===== src/rtl/i2c_slave_pkg.sv =====
// ---------------------------------------------------------------------------
// i2c_slave_pkg
// Shared definitions for the I2C-slave AXI write path.
//   WORD_BYTES : number of byte lanes in one packed word
//   state_e    : packer FSM states (IDLE, ADDR, DATA, FLUSH, DRAIN)
//   mapLane    : logical lane counter + endianness select -> physical lane
// ---------------------------------------------------------------------------
package i2c_slave_pkg;

   localparam int WORD_BYTES = 4;

   typedef enum logic [2:0] {
      ST_IDLE  = 3'd0,
      ST_ADDR  = 3'd1,
      ST_DATA  = 3'd2,
      ST_FLUSH = 3'd3,
      ST_DRAIN = 3'd4
   } state_e;

   // Byte k of a word lands in lane k, or in lane 3-k when the little_end
   // select is set.
   function automatic logic [1:0] mapLane(input logic [1:0] lane, input logic littleEnd);
      return littleEnd ? (2'd3 - lane) : lane;
   endfunction

endpackage


===== src/rtl/i2c_slave_word_reg.sv =====
// ---------------------------------------------------------------------------
// i2c_slave_word_reg
// Single-entry valid/ready output register holding one packed word.
//   clk_i, rst_i : clock, synchronous active-high reset
//   load_i       : capture data/strb/addr (only issued while the entry is empty)
//   data_i/strb_i/addr_i : word contents to capture
//   valid_o      : entry occupied
//   ready_i      : consumer accepts the word; frees the entry
//   data_o/strb_o/addr_o : held word contents
// ---------------------------------------------------------------------------
module i2c_slave_word_reg #(
   parameter int ADDR_WIDTH = 32
) (
   input  logic                  clk_i,
   input  logic                  rst_i,
   input  logic                  load_i,
   input  logic [31:0]           data_i,
   input  logic [3:0]            strb_i,
   input  logic [ADDR_WIDTH-1:0] addr_i,
   output logic                  valid_o,
   input  logic                  ready_i,
   output logic [31:0]           data_o,
   output logic [3:0]            strb_o,
   output logic [ADDR_WIDTH-1:0] addr_o
);

   logic                  valid_q;
   logic [31:0]           data_q;
   logic [3:0]            strb_q;
   logic [ADDR_WIDTH-1:0] addr_q;

   // The entry fills on load and empties on a completed handshake. The
   // packer never loads while the entry is occupied, so load simply wins.
   always_ff @(posedge clk_i) begin
      if (rst_i) begin
         valid_q <= 1'b0;
         data_q  <= '0;
         strb_q  <= '0;
         addr_q  <= '0;
      end else if (load_i) begin
         valid_q <= 1'b1;
         data_q  <= data_i;
         strb_q  <= strb_i;
         addr_q  <= addr_i;
      end else if (valid_q && ready_i) begin
         valid_q <= 1'b0;
      end
   end

   assign valid_o = valid_q;
   assign data_o  = data_q;
   assign strb_o  = strb_q;
   assign addr_o  = addr_q;

endmodule


===== src/rtl/i2c_slave_wr_packer.sv =====
// ---------------------------------------------------------------------------
// i2c_slave_wr_packer
// Packs the I2C slave byte stream into 32-bit words for the AXI write FSM.
// The first ADDR_BYTES bytes after a start form a byte offset (MSB first);
// the remaining bytes are packed into lanes with per-lane strobes.
//   clk_i, rst_i         : clock, synchronous active-high reset
//   start_i, stop_i      : 1-cycle START / STOP pulses from the byte engine
//   byte_valid_i, byte_i : received byte
//   byte_ready_o         : byte accepted; low stretches SCL
//   little_end_i         : lane mapping select
//   word_valid_o/word_ready_i/word_data_o/word_strb_o/word_addr_o : word out
//   done_o               : end-of-transfer pulse once every word is accepted
//   busy_o               : FSM not idle
//   ovf_o                : sticky, byte offered while not ready
// ---------------------------------------------------------------------------
module i2c_slave_wr_packer #(
   parameter int ADDR_BYTES = 2,
   parameter int ADDR_WIDTH = 32
) (
   input  logic                  clk_i,
   input  logic                  rst_i,
   input  logic                  start_i,
   input  logic                  stop_i,
   input  logic                  byte_valid_i,
   input  logic [7:0]            byte_i,
   output logic                  byte_ready_o,
   input  logic                  little_end_i,
   output logic                  word_valid_o,
   input  logic                  word_ready_i,
   output logic [31:0]           word_data_o,
   output logic [3:0]            word_strb_o,
   output logic [ADDR_WIDTH-1:0] word_addr_o,
   output logic                  done_o,
   output logic                  busy_o,
   output logic                  ovf_o
);

   import i2c_slave_pkg::*;

   state_e                state_q, state_d;
   logic [ADDR_WIDTH-1:0] offset_q, offset_d;
   logic [2:0]            addrCnt_q, addrCnt_d;
   logic [1:0]            lane_q, lane_d;
   logic [31:0]           accData_q, accData_d;
   logic [3:0]            accStrb_q, accStrb_d;
   logic                  ovf_q, ovf_d;
   logic                  startPend_q, startPend_d;

   logic                  wordValid;
   logic                  loadWord;
   logic                  byteReady;
   logic                  byteTake;
   logic                  doneNow;
   logic [1:0]            physLane;
   logic [31:0]           mergedData;
   logic [3:0]            mergedStrb;

   // Bytes are refused while a flush or drain is in progress, and while the
   // output entry is still full and this byte would finish a word (either
   // the last lane or a byte arriving together with start/stop).
   always_comb begin
      byteReady = 1'b1;
      if (rst_i) begin
         byteReady = 1'b0;
      end else if (state_q == ST_FLUSH || state_q == ST_DRAIN) begin
         byteReady = 1'b0;
      end else if (state_q == ST_DATA && wordValid &&
                   (lane_q == 2'(WORD_BYTES - 1) || stop_i || start_i)) begin
         byteReady = 1'b0;
      end
   end

   assign byteTake = byte_valid_i && byteReady;

   // Accumulator contents with the current byte folded in. This is what a
   // completed or flushed word carries, so a byte arriving with stop/start
   // still ends up in the flushed word.
   always_comb begin
      physLane   = mapLane(lane_q, little_end_i);
      mergedData = accData_q;
      mergedStrb = accStrb_q;
      if (state_q == ST_DATA && byteTake) begin
         mergedData[{physLane, 3'b000} +: 8] = byte_i;
         mergedStrb[physLane]                = 1'b1;
      end
   end

   // Main sequencing: offset collection, lane packing, flushing partial
   // words on start/stop, and waiting for the output entry to drain before
   // signalling done. A start seen during FLUSH or DRAIN is remembered and
   // sends the FSM back to ADDR on exit. The offset is cleared whenever a
   // new address phase begins so stale high bits never leak into it.
   always_comb begin
      state_d     = state_q;
      offset_d    = offset_q;
      addrCnt_d   = addrCnt_q;
      lane_d      = lane_q;
      accData_d   = accData_q;
      accStrb_d   = accStrb_q;
      startPend_d = startPend_q;
      loadWord    = 1'b0;
      doneNow     = 1'b0;
      ovf_d       = ovf_q | (byte_valid_i & ~byteReady);
      if (start_i) begin
         ovf_d = 1'b0;
      end

      case (state_q)
         ST_IDLE: begin
            if (start_i) begin
               state_d   = ST_ADDR;
               addrCnt_d = '0;
               offset_d  = '0;
            end
         end

         ST_ADDR: begin
            if (start_i) begin
               addrCnt_d = '0;
               offset_d  = '0;
            end else if (stop_i) begin
               state_d = ST_IDLE;
            end else if (byteTake) begin
               offset_d  = (offset_q << 8) | ADDR_WIDTH'(byte_i);
               addrCnt_d = addrCnt_q + 3'd1;
               if (addrCnt_q == 3'(ADDR_BYTES - 1)) begin
                  state_d   = ST_DATA;
                  lane_d    = offset_d[1:0];
                  accData_d = '0;
                  accStrb_d = '0;
               end
            end
         end

         ST_DATA: begin
            if (start_i || stop_i) begin
               if (mergedStrb != 4'd0 && wordValid) begin
                  state_d     = ST_FLUSH;
                  accData_d   = mergedData;
                  accStrb_d   = mergedStrb;
                  startPend_d = start_i;
               end else begin
                  loadWord  = (mergedStrb != 4'd0);
                  accData_d = '0;
                  accStrb_d = '0;
                  if (start_i) begin
                     state_d   = ST_ADDR;
                     addrCnt_d = '0;
                     offset_d  = '0;
                  end else begin
                     state_d = ST_DRAIN;
                  end
               end
            end else if (byteTake) begin
               lane_d = lane_q + 2'd1;
               if (lane_q == 2'(WORD_BYTES - 1)) begin
                  loadWord  = 1'b1;
                  accData_d = '0;
                  accStrb_d = '0;
                  offset_d  = offset_q + ADDR_WIDTH'(WORD_BYTES);
               end else begin
                  accData_d = mergedData;
                  accStrb_d = mergedStrb;
               end
            end
         end

         ST_FLUSH: begin
            if (start_i) begin
               startPend_d = 1'b1;
            end
            if (!wordValid) begin
               loadWord    = 1'b1;
               accData_d   = '0;
               accStrb_d   = '0;
               startPend_d = 1'b0;
               if (startPend_q || start_i) begin
                  state_d   = ST_ADDR;
                  addrCnt_d = '0;
                  offset_d  = '0;
               end else begin
                  state_d = ST_DRAIN;
               end
            end
         end

         ST_DRAIN: begin
            if (start_i) begin
               startPend_d = 1'b1;
            end
            if (!wordValid) begin
               doneNow     = 1'b1;
               startPend_d = 1'b0;
               if (startPend_q || start_i) begin
                  state_d   = ST_ADDR;
                  addrCnt_d = '0;
                  offset_d  = '0;
               end else begin
                  state_d = ST_IDLE;
               end
            end
         end

         default: begin
            state_d = ST_IDLE;
         end
      endcase
   end

   // State and accumulator registers.
   always_ff @(posedge clk_i) begin
      if (rst_i) begin
         state_q     <= ST_IDLE;
         offset_q    <= '0;
         addrCnt_q   <= '0;
         lane_q      <= '0;
         accData_q   <= '0;
         accStrb_q   <= '0;
         ovf_q       <= 1'b0;
         startPend_q <= 1'b0;
      end else begin
         state_q     <= state_d;
         offset_q    <= offset_d;
         addrCnt_q   <= addrCnt_d;
         lane_q      <= lane_d;
         accData_q   <= accData_d;
         accStrb_q   <= accStrb_d;
         ovf_q       <= ovf_d;
         startPend_q <= startPend_d;
      end
   end

   i2c_slave_word_reg #(
      .ADDR_WIDTH (ADDR_WIDTH)
   ) wordReg (
      .clk_i   (clk_i),
      .rst_i   (rst_i),
      .load_i  (loadWord),
      .data_i  (mergedData),
      .strb_i  (mergedStrb),
      .addr_i  ({offset_q[ADDR_WIDTH-1:2], 2'b00}),
      .valid_o (wordValid),
      .ready_i (word_ready_i),
      .data_o  (word_data_o),
      .strb_o  (word_strb_o),
      .addr_o  (word_addr_o)
   );

   assign word_valid_o = wordValid;
   assign byte_ready_o = byteReady;
   assign done_o       = doneNow & ~rst_i;
   assign busy_o       = (state_q != ST_IDLE);
   assign ovf_o        = ovf_q;

endmodule

===== config.mk =====
export PLATFORM = ihp-sg13g2
export DESIGN_NAME = i2c_slave_wr_packer
export DESIGN_NICKNAME = d
export VERILOG_FILES = /design/src/rtl/i2c_slave_pkg.sv /design/src/rtl/i2c_slave_word_reg.sv /design/src/rtl/i2c_slave_wr_packer.sv
export SDC_FILE = /design/constraint.sdc
export NUM_CORES = 1
export LEC_CHECK = 0
export ABC_AREA = 1
export BUFFER_PORTS_ARGS = -buffer_cell sg13g2_buf_2
export CORE_MARGIN = 25
export CORE_UTILIZATION = 30
export DETAILED_ROUTE_END_ITERATION = 7
export PLACE_DENSITY_LB_ADDON = 0.1
export SLEW_MARGIN = 0
export SYNTH_ARGS = -nofsm -noshare
export SYNTH_HDL_FRONTEND = slang
export SYNTH_HIERARCHICAL = 1
export SYNTH_SLANG_ARGS = --single-unit

===== constraint.sdc =====
create_clock -name clk_i -period 2.6 [get_ports clk_i]
set_input_delay 0.78 -clock clk_i [delete_from_list [all_inputs] [get_ports clk_i]]
set_output_delay 0.78 -clock clk_i [all_outputs]
set_load 0.1 [all_outputs]

==> After elaboration in Yosys (flattened, before gate mapping) <==
Cells that the tools add are included.
{ "totals": {"in_bits": 15, "mem_count": 0, "ramBits": 0, "mem_bits_ro": 0, "regBits": 145, "word_cells": 167, "latch_bits": 0} }
{ "op_classes": {"order_cmp": 2, "n_reduce_logical": 28, "muxes": 83, "addsub": 5, "eq_ne": 28, "shift": 2, "n_div": 0, "mul": 0, "n_bitwise": 7} }
{ "op_table": {"columns": ["cell", "n"], "rows": [
  ["32-bit two-way mux", 20],
  ["32-bit one-hot mux with 4 select lines", 1],
  ["32-bit one-hot mux with 3 select lines", 1],
  ["3-bit two-way mux", 19],
  ["4-bit two-way mux", 10],
  ["32-bit by 3-bit adder with 32-bit output, second input constant", 1],
  ["32-bit bitwise mux", 1],
  ["32-bit by 8-bit OR with 32-bit output", 1],
  ["8-bit by 7-bit variable shift with 32-bit output, first input constant", 1],
  ["8-bit by 7-bit variable part select with 32-bit output", 1],
  ["7-bit AND reduction", 4],
  ["2-bit != test, second input constant", 11],
  ["3-bit != test, second input constant", 6],
  ["1-bit two-way mux", 17],
  ["3-bit one-hot mux with 5 select lines", 1],
  ["2-bit two-way mux", 7],
  ["3-bit one-hot mux with 4 select lines", 1],
  ["4-bit one-hot mux with 3 select lines", 1],
  ["8-bit AND reduction", 1],
  ["4-bit nonzero test", 2],
  ["1-bit logical AND", 7],
  ["5-bit negator with 7-bit output", 1],
  ["3-bit by 1-bit == test with 1-bit output, second input constant", 2],
  ["3-bit by 2-bit == test with 1-bit output, second input constant", 2],
  ["other kinds (22)", 36]
]} }

==> Depth between registers and ports, before layout <==
Gate-level depths: netlist of the first run.
{ "logic_depth": {"depth_word": 16, "mapped_depth": 17, "mapped_depth_nobuf": 14} }

==> Cells and area by module <==
Netlist of the first run, hierarchy kept.
{ "modules_own_cells": {"columns": ["mod", "cells_per_inst", "n_inst", "area_each_um2"], "rows": [
  ["i2c_slave_wr_packer", 783, 1, 9909.8],
  ["i2c_slave_word_reg", 301, 1, 5884.1]
]} }

==> Least setup slack after synthesis of the first run <==
No wires, ideal clock.
{ "synth_path": {"path_type": "in2reg", "start": "in rst_i", "end": "reg wordReg.data_q[10] (netlist: wordReg/data_o[10])", "cell_stages": 15, "required_time_ns": 2.474, "arrival_time_ns": 2.623, "path_buffers": 4, "path_slack_ns": -0.149, "cell_sequence": "buf_2 -> inv_1 -> nand3_1 -> nor2_2 -> nand3_1 -> nor3_2 -> nor2b_2 -> nand3_1 -> a21oi_1 -> o21ai_1 -> buf_16 -> buf_16 -> buf_16 -> nor2_2 -> nor3_2"} }
{ "synth_between": {"elab_chain_cells": 9} }
{ "synth_lines": {"columns": ["element", "line_no", "text"], "rows": [
  ["from (decl)", "i2c_slave_wr_packer.sv:21", "input logic rst_i,"],
  ["1-bit two-way mux *", "i2c_slave_wr_packer.sv:63", "if (rst_i) begin"],
  ["named net byte_ready_o", "i2c_slave_wr_packer.sv:26", "output logic byte_ready_o,"],
  ["1-bit logical AND *", "i2c_slave_wr_packer.sv:73", "assign byteTake = byte_valid_i && byteReady;"],
  ["1-bit logical AND", "i2c_slave_wr_packer.sv:82", "if (state_q == ST_DATA && byteTake) begin"],
  ["4-bit two-way mux", "i2c_slave_wr_packer.sv:82", null],
  ["4-bit nonzero test", "i2c_slave_wr_packer.sv:137, i2c_slave_wr_packer.sv:143", null],
  ["1-bit logical AND", "i2c_slave_wr_packer.sv:137", "if (mergedStrb != 4'd0 && wordValid) begin"],
  ["1-bit two-way mux", "i2c_slave_wr_packer.sv:137", null],
  ["1-bit two-way mux *", "i2c_slave_wr_packer.sv:136", "if (start_i || stop_i) begin"],
  ["1-bit one-hot mux with 2 select lines *", "i2c_slave_wr_packer.sv:108", "case (state_q)"],
  ["named net loadWord", "i2c_slave_wr_packer.sv:50", "logic loadWord;"],
  ["to (signal assigned)", "i2c_slave_word_reg.sv:42", "data_q <= data_i;"],
  ["to (decl)", "i2c_slave_word_reg.sv:28", "logic [31:0] data_q;"]
]} }
Mark *: on every way through the listed nets, which the timed path passes. The rest lies on a longest branch.
A chain may end at the register's enable or synchronous reset.

==> Worst setup path in the final report of the first run <==
{ "layout_path": {"start": "in start_i", "end": "reg wordReg.addr_q[8] (netlist: wordReg/addr_o[8])"} }
{ "layout_between": {"elab_chain_cells": 13} }
{ "layout_lines": {"columns": ["element", "line_no", "text"], "rows": [
  ["from (decl)", "i2c_slave_wr_packer.sv:22", "input logic start_i,"],
  ["1-bit logical OR", "i2c_slave_wr_packer.sv:68", "(lane_q == 2'(WORD_BYTES - 1) || stop_i || start_i)) begin"],
  ["1-bit logical AND", "i2c_slave_wr_packer.sv:67", "end else if (state_q == ST_DATA && wordValid &&"],
  ["1-bit two-way mux", "i2c_slave_wr_packer.sv:67", null],
  ["1-bit two-way mux", "i2c_slave_wr_packer.sv:65", "end else if (state_q == ST_FLUSH || state_q == ST_DRAIN) begin"],
  ["1-bit two-way mux", "i2c_slave_wr_packer.sv:63", null],
  ["1-bit logical AND", "i2c_slave_wr_packer.sv:73", null],
  ["1-bit logical AND", "i2c_slave_wr_packer.sv:82", null],
  ["4-bit two-way mux", "i2c_slave_wr_packer.sv:82", null],
  ["4-bit nonzero test", "i2c_slave_wr_packer.sv:137, i2c_slave_wr_packer.sv:143", null],
  ["1-bit logical AND", "i2c_slave_wr_packer.sv:137", null],
  ["1-bit two-way mux", "i2c_slave_wr_packer.sv:137", null],
  ["1-bit two-way mux *", "i2c_slave_wr_packer.sv:136", null],
  ["1-bit one-hot mux with 2 select lines *", "i2c_slave_wr_packer.sv:108", null],
  ["named net loadWord", "i2c_slave_wr_packer.sv:50", null],
  ["to (signal assigned)", "i2c_slave_word_reg.sv:44", "addr_q <= addr_i;"],
  ["to (decl)", "i2c_slave_word_reg.sv:30", "logic [ADDR_WIDTH-1:0] addr_q;"]
]} }
Marked as above.

==> flow_summary.yaml, run 1 <==
worst_setup_path:
  slowest_stage: "buf_1"
  timing.critical_path.to_type: "register"
  r2r-end: "wordReg/addr_o[8]$_SDFFE_PP0P_"
  worst-path-max-fanout: 8
  crit_start: "start_i"
  max_stage_delay_ns: 0.21
  cp.arrival_ns: 2.69
  crit-reg2reg-launch: "state_q[1]$_SDFFE_PP0P_"
  cell_chain_of_the_critical_path: "buf_2 -> nor2_2 -> nand2_2 -> nor2b_2 -> nor2_2 -> nand3_1 -> nor3_2 -> nor2b_2 -> nand3_1 -> a21oi_1 -> o21ai_1 -> buf_8 -> buf_8 -> buf_8 -> buf_1 -> buf_1 -> buf_1 -> nor2_1 -> nor3_1"
  r2r_slack_ns: 0.32
  required_ns: 2.84
  number_of_cells_on_the_worst_reg_to_reg_path: 16
  timing.critical_path.to: "wordReg/addr_o[8]$_SDFFE_PP0P_"
  setup.worst_path.start_class: "input pin"
  type_of_the_worst_setup_path: "input pin to register"
global_routing:
  number_of_antenna_violations_at_the_first_check_in_global_routing: 0
  gr-usage-all-layers: 0.0658
  grt_max_degree: 17
  first_global_vias: 8171
  grt.overflow.total: 0
  global_route_wire_length_before_repair_um: 58300
yosys:
  seq_area_frac_synth: 0.456
  ys_types: 32
  mappedNetlistArea_um2: 15800
  syn_area_per_cell_um2: 14.6
  most_used_flip_flop_cell_after_synthesis: "dfrbpq_1"
  flip_flop_and_latch_count_after_synthesis: 147
  number_of_warnings_printed_during_yosys_synthesis: 4
  synthesis.instances: 1084
sta:
  min_period_over_period: 0.942
  max_freq_ghz: 0.408
  finClkSkew_ns: 0.0177
  holdWs_ns: 0.284
  tightest_slew_ns: 0.328
  timing.final.ws_setup_ns: 0.151
  period_minus_slack_ns: 2.45
  timing_max_transition_violations_final: 0
  maxSlewHeadroom: 0.869
  timing.setup.tns_ns: 0
  number_of_hold_slack_violations_in_the_final_timing_report: 0
  fanout_violations: 1
  setup_viol: 0
  setup_repair_after_global_routing_missed_its_margin: "false"
power:
  power.switching_fraction: 0.370
  ir_worst_vdd_v: 0.00622
  intPower_w: 0.00694
  pwr-share-seq: 0.389
  power_leakage_nw: 2110
  comb_power_share: 0.368
  power.density_nw_per_um2: 570
  power.net_switching_w: 0.00408
  share_clk_of_total_power: 0.243
die:
  die_area_um2: 78100
  io_pins: 88
  core_um2: 51900
  start_util: 0.304
  floorplan.rows: 60
  chipWidth_um: 279
  die_height_um: 279
  nWellTaps: 0
placement:
  dp_worst_setup_slack_ns: -0.240
  globalplace.congestion: 0.511
  numPlacedInstances: 1377
  placement.cell_area_um2: 17800
  io_buffers: 87
  dpl.hpwl_um: 30500
clocking:
  cts.repair_timing.setup_buffer_count: 0
  clock_path_buffers: 3
  cts_num_sinks: 147
  clk_pin_slew_worst_paths_ns: 0.03
  cts_root_buffer: "buf_8"
  ctsHoldBuffers: 0
  htreeDepth: 5
  worst_skew_pair.late_latency_ns: 0.38
  cts_inserted_buffers: 49
  cts_tree: "built"
  cts_resized: 0
routing:
  routed_wire_length_per_instance_um: 27.0
  vias: 8009
  detail_route.wirelength_um: 38800
  dr.first_iter.drc_count: 349
  postRouteAntennaNets: 0
  drt_pass1_iterations: 4
  drc: 0
  detail_route.vias_per_cell: 5.57
finish:
  area_growth_pct: 22.4
  post_route_cells_drive_above_1_share: 0.172
  filler_cell_count_in_the_final_layout: 3459
  instances_no_fill: 1439
  num_antenna_cells: 0
  most_frequent_cells_in_the_layout: "nor2_1 (209), dfrbpq_1 (147), tiehi (147)"
  finalInstanceArea_um2: 19300
  layout.nets: 1443
  layout.cells.most_common: "nor2_1"
status:
  violations_in_the_final_reports: "max-fanout violations"
  outcome: "complete, but fails checks"
flow_run:
  drv.max_cap_violation_count: 0
hold_path:
  min_path_type: "register to register"
## synth_stat cells, types with 4 or more instances
library cell	n	area share
buf_8	19	0.028
nor2b_1	10	0.0057
o21ai_1	76	0.044
nand4_1	28	0.019
a21oi_1	85	0.049
nor4_1	4	0.0028
nor2_1	209	0.096
nor3_1	75	0.043
nor2b_2	4	0.0032
xnor2_1	8	0.0074
buf_2	13	0.0075
a22oi_1	11	0.0076
nor3_2	23	0.024
nand2_2	9	0.0062
nand3_1	22	0.013
buf_16	6	0.017
nand2_1	147	0.068
nand2b_1	10	0.0057
buf_1	35	0.016
inv_1	69	0.024
dfrbpq_1	147	0.46
nor2_2	38	0.026
a221oi_1	21	0.019
## power by group through the flow
stage / clock (W) / sequential, W / combinational (W)
floorplan: 0 / 0.00537 / 0.00211
global placement: 0 / 0.00432 / 0.00406
detailed placement: 0 / 0.00432 / 0.00408
CTS: 0.00273 / 0.00430 / 0.00409
global route: 0.00284 / 0.00435 / 0.00442
finish: 0.00268 / 0.00428 / 0.00405
## state kept, by name, summed over array words and instances, names as in the netlist
name / flops
wordReg/valid_o: 1
ovf_o: 1
addrCnt_q: 3
lane_q: 2
wordReg/data_o: 32
accStrb_q: 4
startPend_q: 1
offset_q: 32
wordReg/strb_o: 4
wordReg/addr_o: 32
state_q: 3
accData_q: 32
## layout make-up
type / count / area (um^2) / area share
clock buffer: 49 / 1500 / 0.0778
clock inverter: 13 / 70.8 / 0.00366
inverter: 73 / 445 / 0.0230
multi-input combinational: 786 / 7020 / 0.363
sequential: 147 / 7200 / 0.372
tie: 149 / 1080 / 0.0559
timing repair buffer: 222 / 2020 / 0.104
## per-stage QoR
step                power, W   util
finish                0.0110  0.372
detailed placement   0.00840  0.342
global route          0.0116  0.372
global placement     0.00838  0.342
CTS                   0.0111  0.372
floorplan            0.00748      -
## cells by family (layout without fill, tap and decap cells)
group,Yosys count,count (layout),synth area share
compound gates,193,193,0.119
other cells,3,149,0.00138
buf+inv,148,357,0.0990
flops,147,147,0.456
xor+xnor,11,11,0.0101
simple gates,582,582,0.314
## worst min path at each step
stage,start,endpoint,slack [ns],depth (start not counted)
finish,ovf_o$_SDFF_PP0_,ovf_o$_SDFF_PP0_,0.28,2
global route,wordReg/addr_o[18]$_SDFFE_PP0P_,wordReg/addr_o[18]$_SDFFE_PP0P_,0.31,2
CTS,ovf_o$_SDFF_PP0_,ovf_o$_SDFF_PP0_,0.29,2
detailed placement,ovf_o$_SDFF_PP0_,ovf_o$_SDFF_PP0_,0.28,2
global placement,ovf_o$_SDFF_PP0_,ovf_o$_SDFF_PP0_,0.28,2
floorplan,startPend_q$_SDFFE_PP0P_,startPend_q$_SDFFE_PP0P_,0.28,2
## worst max-delay path, delay by kind of cell
kind | cells | cell delay, ns
buffers and inverters | 7 | 0.84
AO/OA/AOI/OAI | 2 | 0.21
AND/OR/NAND/NOR | 10 | 0.87
## routing by layer
layer / routed length [um] / part of all wire / vias up / track usage
Metal5: 26 / 0.00067 / - / 0
Metal4: 883 / 0.023 / 5 / 0.000554
Metal3: 16200 / 0.42 / 136 / 0.100
Metal2: 21700 / 0.56 / 3595 / 0.169
Metal1: - / - / 4273 / -
(Power assumes the default switching activity.)
==> inputs of run 2 (changes only) <==
- ABC_CLOCK_PERIOD_IN_PS: default -> 2000
- clock period: 2.6 -> 2 ns (I/O delays scaled with it)
==> run 2 against run 1 <==
  * The flow still finishes with violations (max-fanout violations)
  * Final cell count up 7.4%
  * Largest power group is now combinational logic
  * Worst hold slack better by 0.0053 ns
  * Sequential cell count unchanged
  * Worst setup slack worse by 0.044 ns
  * Largest cell class is now multi-input gates
==> flow_summary.yaml, run 2 (synthesis results as in run 1) <==
sta:
  min_period_over_period: 0.947
  setup_repair_after_global_routing_missed_its_margin: "true"
  number_of_hold_slack_violations_in_the_final_timing_report: 0
  tightest_slew_ns: 0.264
  period_minus_slack_ns: 1.89
  setup_viol: 0
  holdWs_ns: 0.289
  maxSlewHeadroom: 0.895
  fanout_violations: 1
  max_freq_ghz: 0.528
  timing_max_transition_violations_final: 0
  finClkSkew_ns: 0.0309
global_routing:
  gr-usage-all-layers: 0.0692
  number_of_antenna_violations_at_the_first_check_in_global_routing: 0
  grt_max_degree: 17
  global_route_wire_length_before_repair_um: 61700
  first_global_vias: 8726
  grt.overflow.total: 0
routing:
  routed_wire_length_per_instance_um: 26.1
  vias: 8351
  postRouteAntennaNets: 0
  detail_route.wirelength_um: 40300
  drt_pass1_iterations: 4
  dr.first_iter.drc_count: 405
  drc: 0
  detail_route.vias_per_cell: 5.40
power:
  power_leakage_nw: 2030
  ir_worst_vdd_v: 0.0163
  power.density_nw_per_um2: 732
worst_setup_path:
  r2r_slack_ns: 0.13
  max_stage_delay_ns: 0.16
  crit_top_cell: "nand3_1"
  slowest_stage: "nor3_2"
  number_of_cells_on_the_worst_reg_to_reg_path: 16
  crit-reg2reg-launch: "state_q[1]$_SDFFE_PP0P_"
  setup.worst_path.start_class: "input pin"
  cell_chain_of_the_critical_path: "buf_2 -> nor2_2 -> nand2_2 -> nor2b_2 -> nor2_2 -> nand3_1 -> nor3_2 -> nor2b_2 -> nand3_1 -> buf_1 -> nand3_1 -> buf_2 -> nand3_1 -> buf_2 -> buf_8 -> buf_16 -> nand2_2 -> a21oi_1"
  r2r-end: "offset_q[22]$_SDFFE_PP0P_"
  cp.arrival_ns: 2.15
  worst-path-max-fanout: 8
  timing.critical_path.to_type: "register"
  type_of_the_worst_setup_path: "input pin to register"
  required_ns: 2.25
finish:
  seqCellArea_um2: 7200
  multi_input_area_um2: 7310
  layout.cells.most_common: "nor2_1"
  layout.nets: 1550
  area_growth_pct: 33.5
  most_frequent_cells_in_the_layout: "nor2_1 (192), buf_1 (164), tiehi (147)"
  post_route_cells_drive_above_1_share: 0.243
  filler_cell_count_in_the_final_layout: 3347
  num_antenna_cells: 0
  postLayoutCoreUtil: 0.406
clocking:
  cts_root_buffer: "buf_8"
  cts_inserted_buffers: 49
  clk_pin_slew_worst_paths_ns: 0.03
  htreeDepth: 5
  cts_num_sinks: 147
  worst_skew_pair.late_latency_ns: 0.39
  cts_tree: "built"
  clock_path_buffers: 3
die:
  io_pins: 88
  chipWidth_um: 279
  die_area_um2: 78100
  core_um2: 51900
  start_util: 0.304
  die_height_um: 279
  nWellTaps: 0
  floorplan.rows: 60
hold_path:
  min_path_type: "register to register"
  hold_depth: 2
  hold_path.startpoint: "ovf_o$_SDFF_PP0_"
  timing.hold.worst_endpoint: "ovf_o$_SDFF_PP0_"
status:
  violations_in_the_final_reports: "max-fanout violations"
  outcome: "complete, but fails checks"
placement:
  dpl.hpwl_um: 31600
  io_buffers: 87
  globalplace.congestion: 0.512
flow_run:
  drv.max_cap_violation_count: 0
==> run 2: cell types whose count changed in the layout (fill, tap and decap cells not counted), moves of 6 or more <==
| cell | previous run | this run |
|---|---|---|
| buf_2 | 103 | 116 |
| buf_8 | 39 | 62 |
| nand2_1 | 146 | 91 |
| nand2_2 | 10 | 65 |
| nor2_2 | 38 | 55 |
| nor2_1 | 209 | 192 |
| buf_16 | 18 | 24 |
| buf_4 | 6 | 12 |
| buf_1 | 105 | 164 |
==> run 2: how the worst max path moves through the flow <==
stage | from | to | cells after the start
after floorplan | start_i | wordReg/data_o[10]$_SDFFE_PP0P_ | 15
after global placement | start_i | wordReg/data_o[26]$_SDFFE_PP0P_ | 16
after detailed placement | start_i | wordReg/addr_o[31]$_SDFFE_PP0P_ | 17
after CTS | state_q[1]$_SDFFE_PP0P_ | wordReg/addr_o[31]$_SDFFE_PP0P_ | 15
after global routing | state_q[1]$_SDFFE_PP0P_ | accData_q[17]$_SDFFE_PP0P_ | 15
final | start_i | offset_q[22]$_SDFFE_PP0P_ | 18
==> run 2: layout make-up <==
class,count,area share
tie cells,149,0.0513
clock inverters,13,0.00336
flip-flops and latches,147,0.342
clock buffers,49,0.0713
repair buffers,329,0.164
inverters,73,0.0212
multi-input cells,786,0.347
==> run 2: power breakdown <==
part           internal (W)  switching (W)
Combinational       0.00229        0.00409
Clock               0.00239        0.00113
Sequential          0.00515       0.000372
Total               0.00983        0.00559
==> run 2: through the flow <==
| stage | area, um^2 | setup TNS (ns) | instances | total power [W] | worst slack [ns] |
|---|---|---|---|---|---|
| finish | 21100 | 0 | 1546 | 0.0154 | 0.107 |
| floorplan | 17300 | -59.34 | 1230 | 0.00994 | -0.546 |
| global placement | 19300 | -25.57 | 1475 | 0.0118 | -0.227 |
| detailed placement | 19300 | -28.03 | 1475 | 0.0118 | -0.263 |
| global route | 21100 | -0.0172 | 1546 | 0.0163 | -0.00568 |
| CTS | 20800 | 0 | 1537 | 0.0154 | 0.0590 |
==> run 2: repair_timing <==
| action | 4_1_cts | 5_1_grt |
|---|---|---|
| setup endpoints to repair | 0 | 134 |
| gates resized for setup | 0 | 29 |
| setup buffers | 0 | 11 |
| hold buffers | 0 | 0 |
==> run 2: critical path: cells and delay by family <==
| kind | cells | cell delay (ns) |
|---|---|---|
| buf+inv | 6 | 0.54 |
| simple gates | 11 | 0.94 |
| compound gates | 1 | 0.07 |
==> run 2: layer usage <==
metal / routed length (um) / vias up / GRT usage
Metal4: 849 / 0 / 0.000277
Metal1: - / 4496 / -
Metal5: 0 / - / 0
Metal2: 22400 / 3731 / 0.175
Metal3: 17100 / 124 / 0.109
==> inputs of run 3 (changes only) <==
- ABC_CLOCK_PERIOD_IN_PS: 2000 -> 2100
- CORE_MARGIN: 25 -> default
- PLACE_DENSITY: default -> 0.56
- PLACE_DENSITY_LB_ADDON: 0.1 -> default
- clock period: 2 -> 2.1 ns (I/O delays scaled with it)
==> run 3 against run 2 <==
  * The flow still finishes with violations (max-fanout violations)
  * Final cell count decreased by 2.7%
  * Sequential power decreased by 4.5%
  * Die area decreased by 10%
  * Clock skew decreased by 0.0042 ns
  * Clock-buffer cell count unchanged
  * First-iteration DRC count increased by 5.4%
  * Sequential cell count unchanged
  * Register-to-register slack about the same
==> flow_summary.yaml, run 3 (synthesis results as in run 1) <==
hold_path:
  min_path_type: "register to register"
  hold_depth: 2
die:
  nWellTaps: 0
  floorplan.rows: 60
  core_um2: 51900
  die_height_um: 264
  start_util: 0.304
  io_pins: 88
  die_area_um2: 69900
  chipWidth_um: 264
power:
  intPower_w: 0.00921
  power.net_switching_w: 0.00520
  comb_power_share: 0.403
  ir_worst_vdd_v: 0.0170
  power.switching_fraction: 0.361
  pwr-share-seq: 0.366
  power_leakage_nw: 2070
  power.density_nw_per_um2: 699
  share_clk_of_total_power: 0.231
global_routing:
  global_route_wire_length_before_repair_um: 57600
  grt.overflow.total: 0
  first_global_vias: 8439
  grt_max_degree: 17
  number_of_antenna_violations_at_the_first_check_in_global_routing: 0
  gr-usage-all-layers: 0.0711
sta:
  timing_max_transition_violations_final: 0
  tightest_slew_ns: 0.248
  number_of_hold_slack_violations_in_the_final_timing_report: 0
  timing.setup.tns_ns: 0
  finClkSkew_ns: 0.0267
  setup_viol: 0
  setup_repair_after_global_routing_missed_its_margin: "false"
  max_freq_ghz: 0.506
  period_minus_slack_ns: 1.98
  maxSlewHeadroom: 0.901
  min_period_over_period: 0.941
  fanout_violations: 1
finish:
  postLayoutCoreUtil: 0.397
  area_growth_pct: 30.5
  most_frequent_cells_in_the_layout: "nor2_1 (197), tiehi (147), dfrbpq_1 (146)"
  finalInstanceArea_um2: 20600
  layout.cells.most_common: "nor2_1"
  num_antenna_cells: 0
  instances_no_fill: 1504
  post_route_cells_drive_above_1_share: 0.229
  layout.nets: 1508
clocking:
  clk_pin_slew_worst_paths_ns: 0.03
  cts_num_sinks: 147
  cts_inserted_buffers: 49
  clock_path_buffers: 3
  cts_tree: "built"
  cts_root_buffer: "buf_8"
  ctsHoldBuffers: 0
  htreeDepth: 5
  worst_skew_pair.late_latency_ns: 0.39
flow_run:
  drv.max_cap_violation_count: 0
worst_setup_path:
  type_of_the_worst_setup_path: "input pin to register"
  cp.arrival_ns: 2.21
  timing.critical_path.to_type: "register"
  setup.worst_path.start_class: "input pin"
  required_ns: 2.33
  worst-path-max-fanout: 7
  number_of_cells_on_the_worst_reg_to_reg_path: 16
routing:
  detail_route.vias_per_cell: 5.52
  routed_wire_length_per_instance_um: 24.9
  dr.first_iter.drc_count: 427
  drc: 0
  postRouteAntennaNets: 0
  detail_route.wirelength_um: 37400
  vias: 8308
  drt_pass1_iterations: 5
placement:
  dpl.hpwl_um: 29200
  io_buffers: 87
  globalplace.congestion: 0.474
  numPlacedInstances: 1434
  placement.cell_area_um2: 19000
status:
  violations_in_the_final_reports: "max-fanout violations"
  outcome: "complete, but fails checks"
run 3: final timing paths:
kind,slack [ns],end,start
max,0.12,wordReg/addr_o[5]$_SDFFE_PP0P_,start_i
max reg2reg,0.13,offset_q[23]$_SDFFE_PP0P_,state_q[2]$_SDFFE_PP0P_
min reg2reg,0.28,ovf_o$_SDFF_PP0_,ovf_o$_SDFF_PP0_
min,0.28,ovf_o$_SDFF_PP0_,ovf_o$_SDFF_PP0_
run 3: cell type report:
cell class / count / area [um^2]
multi-input cells: 786 / 7260
inverters: 73 / 445
fillers: 3329 / 31300
clock buffers: 49 / 1500
repair buffers: 287 / 3050
flip-flops and latches: 147 / 7200
tie cells: 149 / 1080
clock inverters: 13 / 70.8
run 3: critical path, stage by stage:
cell     delay (ns)
buf_2          0.06
nor2_2         0.11
nand2_2        0.08
nor2b_2        0.10
nor2_2         0.06
nand3_1        0.15
nor3_2         0.15
nor2b_2        0.05
nand3_1        0.05
a21oi_1        0.07
o21ai_1        0.19
buf_8          0.16
buf_1          0.18
nor2_1         0.07
nor3_1         0.09
run 3: timing repair:
action / 4_1_cts / 5_1_grt
endpoints found under the setup margin: 0 / 117
resized for setup: 0 / 4
setup buffers: 0 / 8
run 3: through the flow:
step	power [W]	worst slack [ns]	hold slack (ns)
after floorplan	0.00947	-0.476	0.277
after global placement	0.0111	-0.209	0.278
after CTS	0.0145	0.0978	0.290
after detailed placement	0.0111	-0.237	0.284
after global routing	0.0151	0.00196	0.295
final	0.0144	0.123	0.283
run 3: power groups by stage:
stage	logic [W]	clock network, W	registers [W]
2_1_floorplan	0.00281	0	0.00665
3_3_place_gp	0.00575	0	0.00531
3_5_place_dp	0.00580	0	0.00531
4_1_cts	0.00581	0.00337	0.00528
5_1_grt	0.00627	0.00351	0.00534
6_report	0.00581	0.00333	0.00527
run 3: metal layers:
| layer | routed length [um] | global-route usage |
|---|---|---|
| Metal3 | 15100 | 0.106 |
| Metal2 | 21100 | 0.187 |
| Metal4 | 1190 | 0 |
| Metal5 | 2 | 0 |
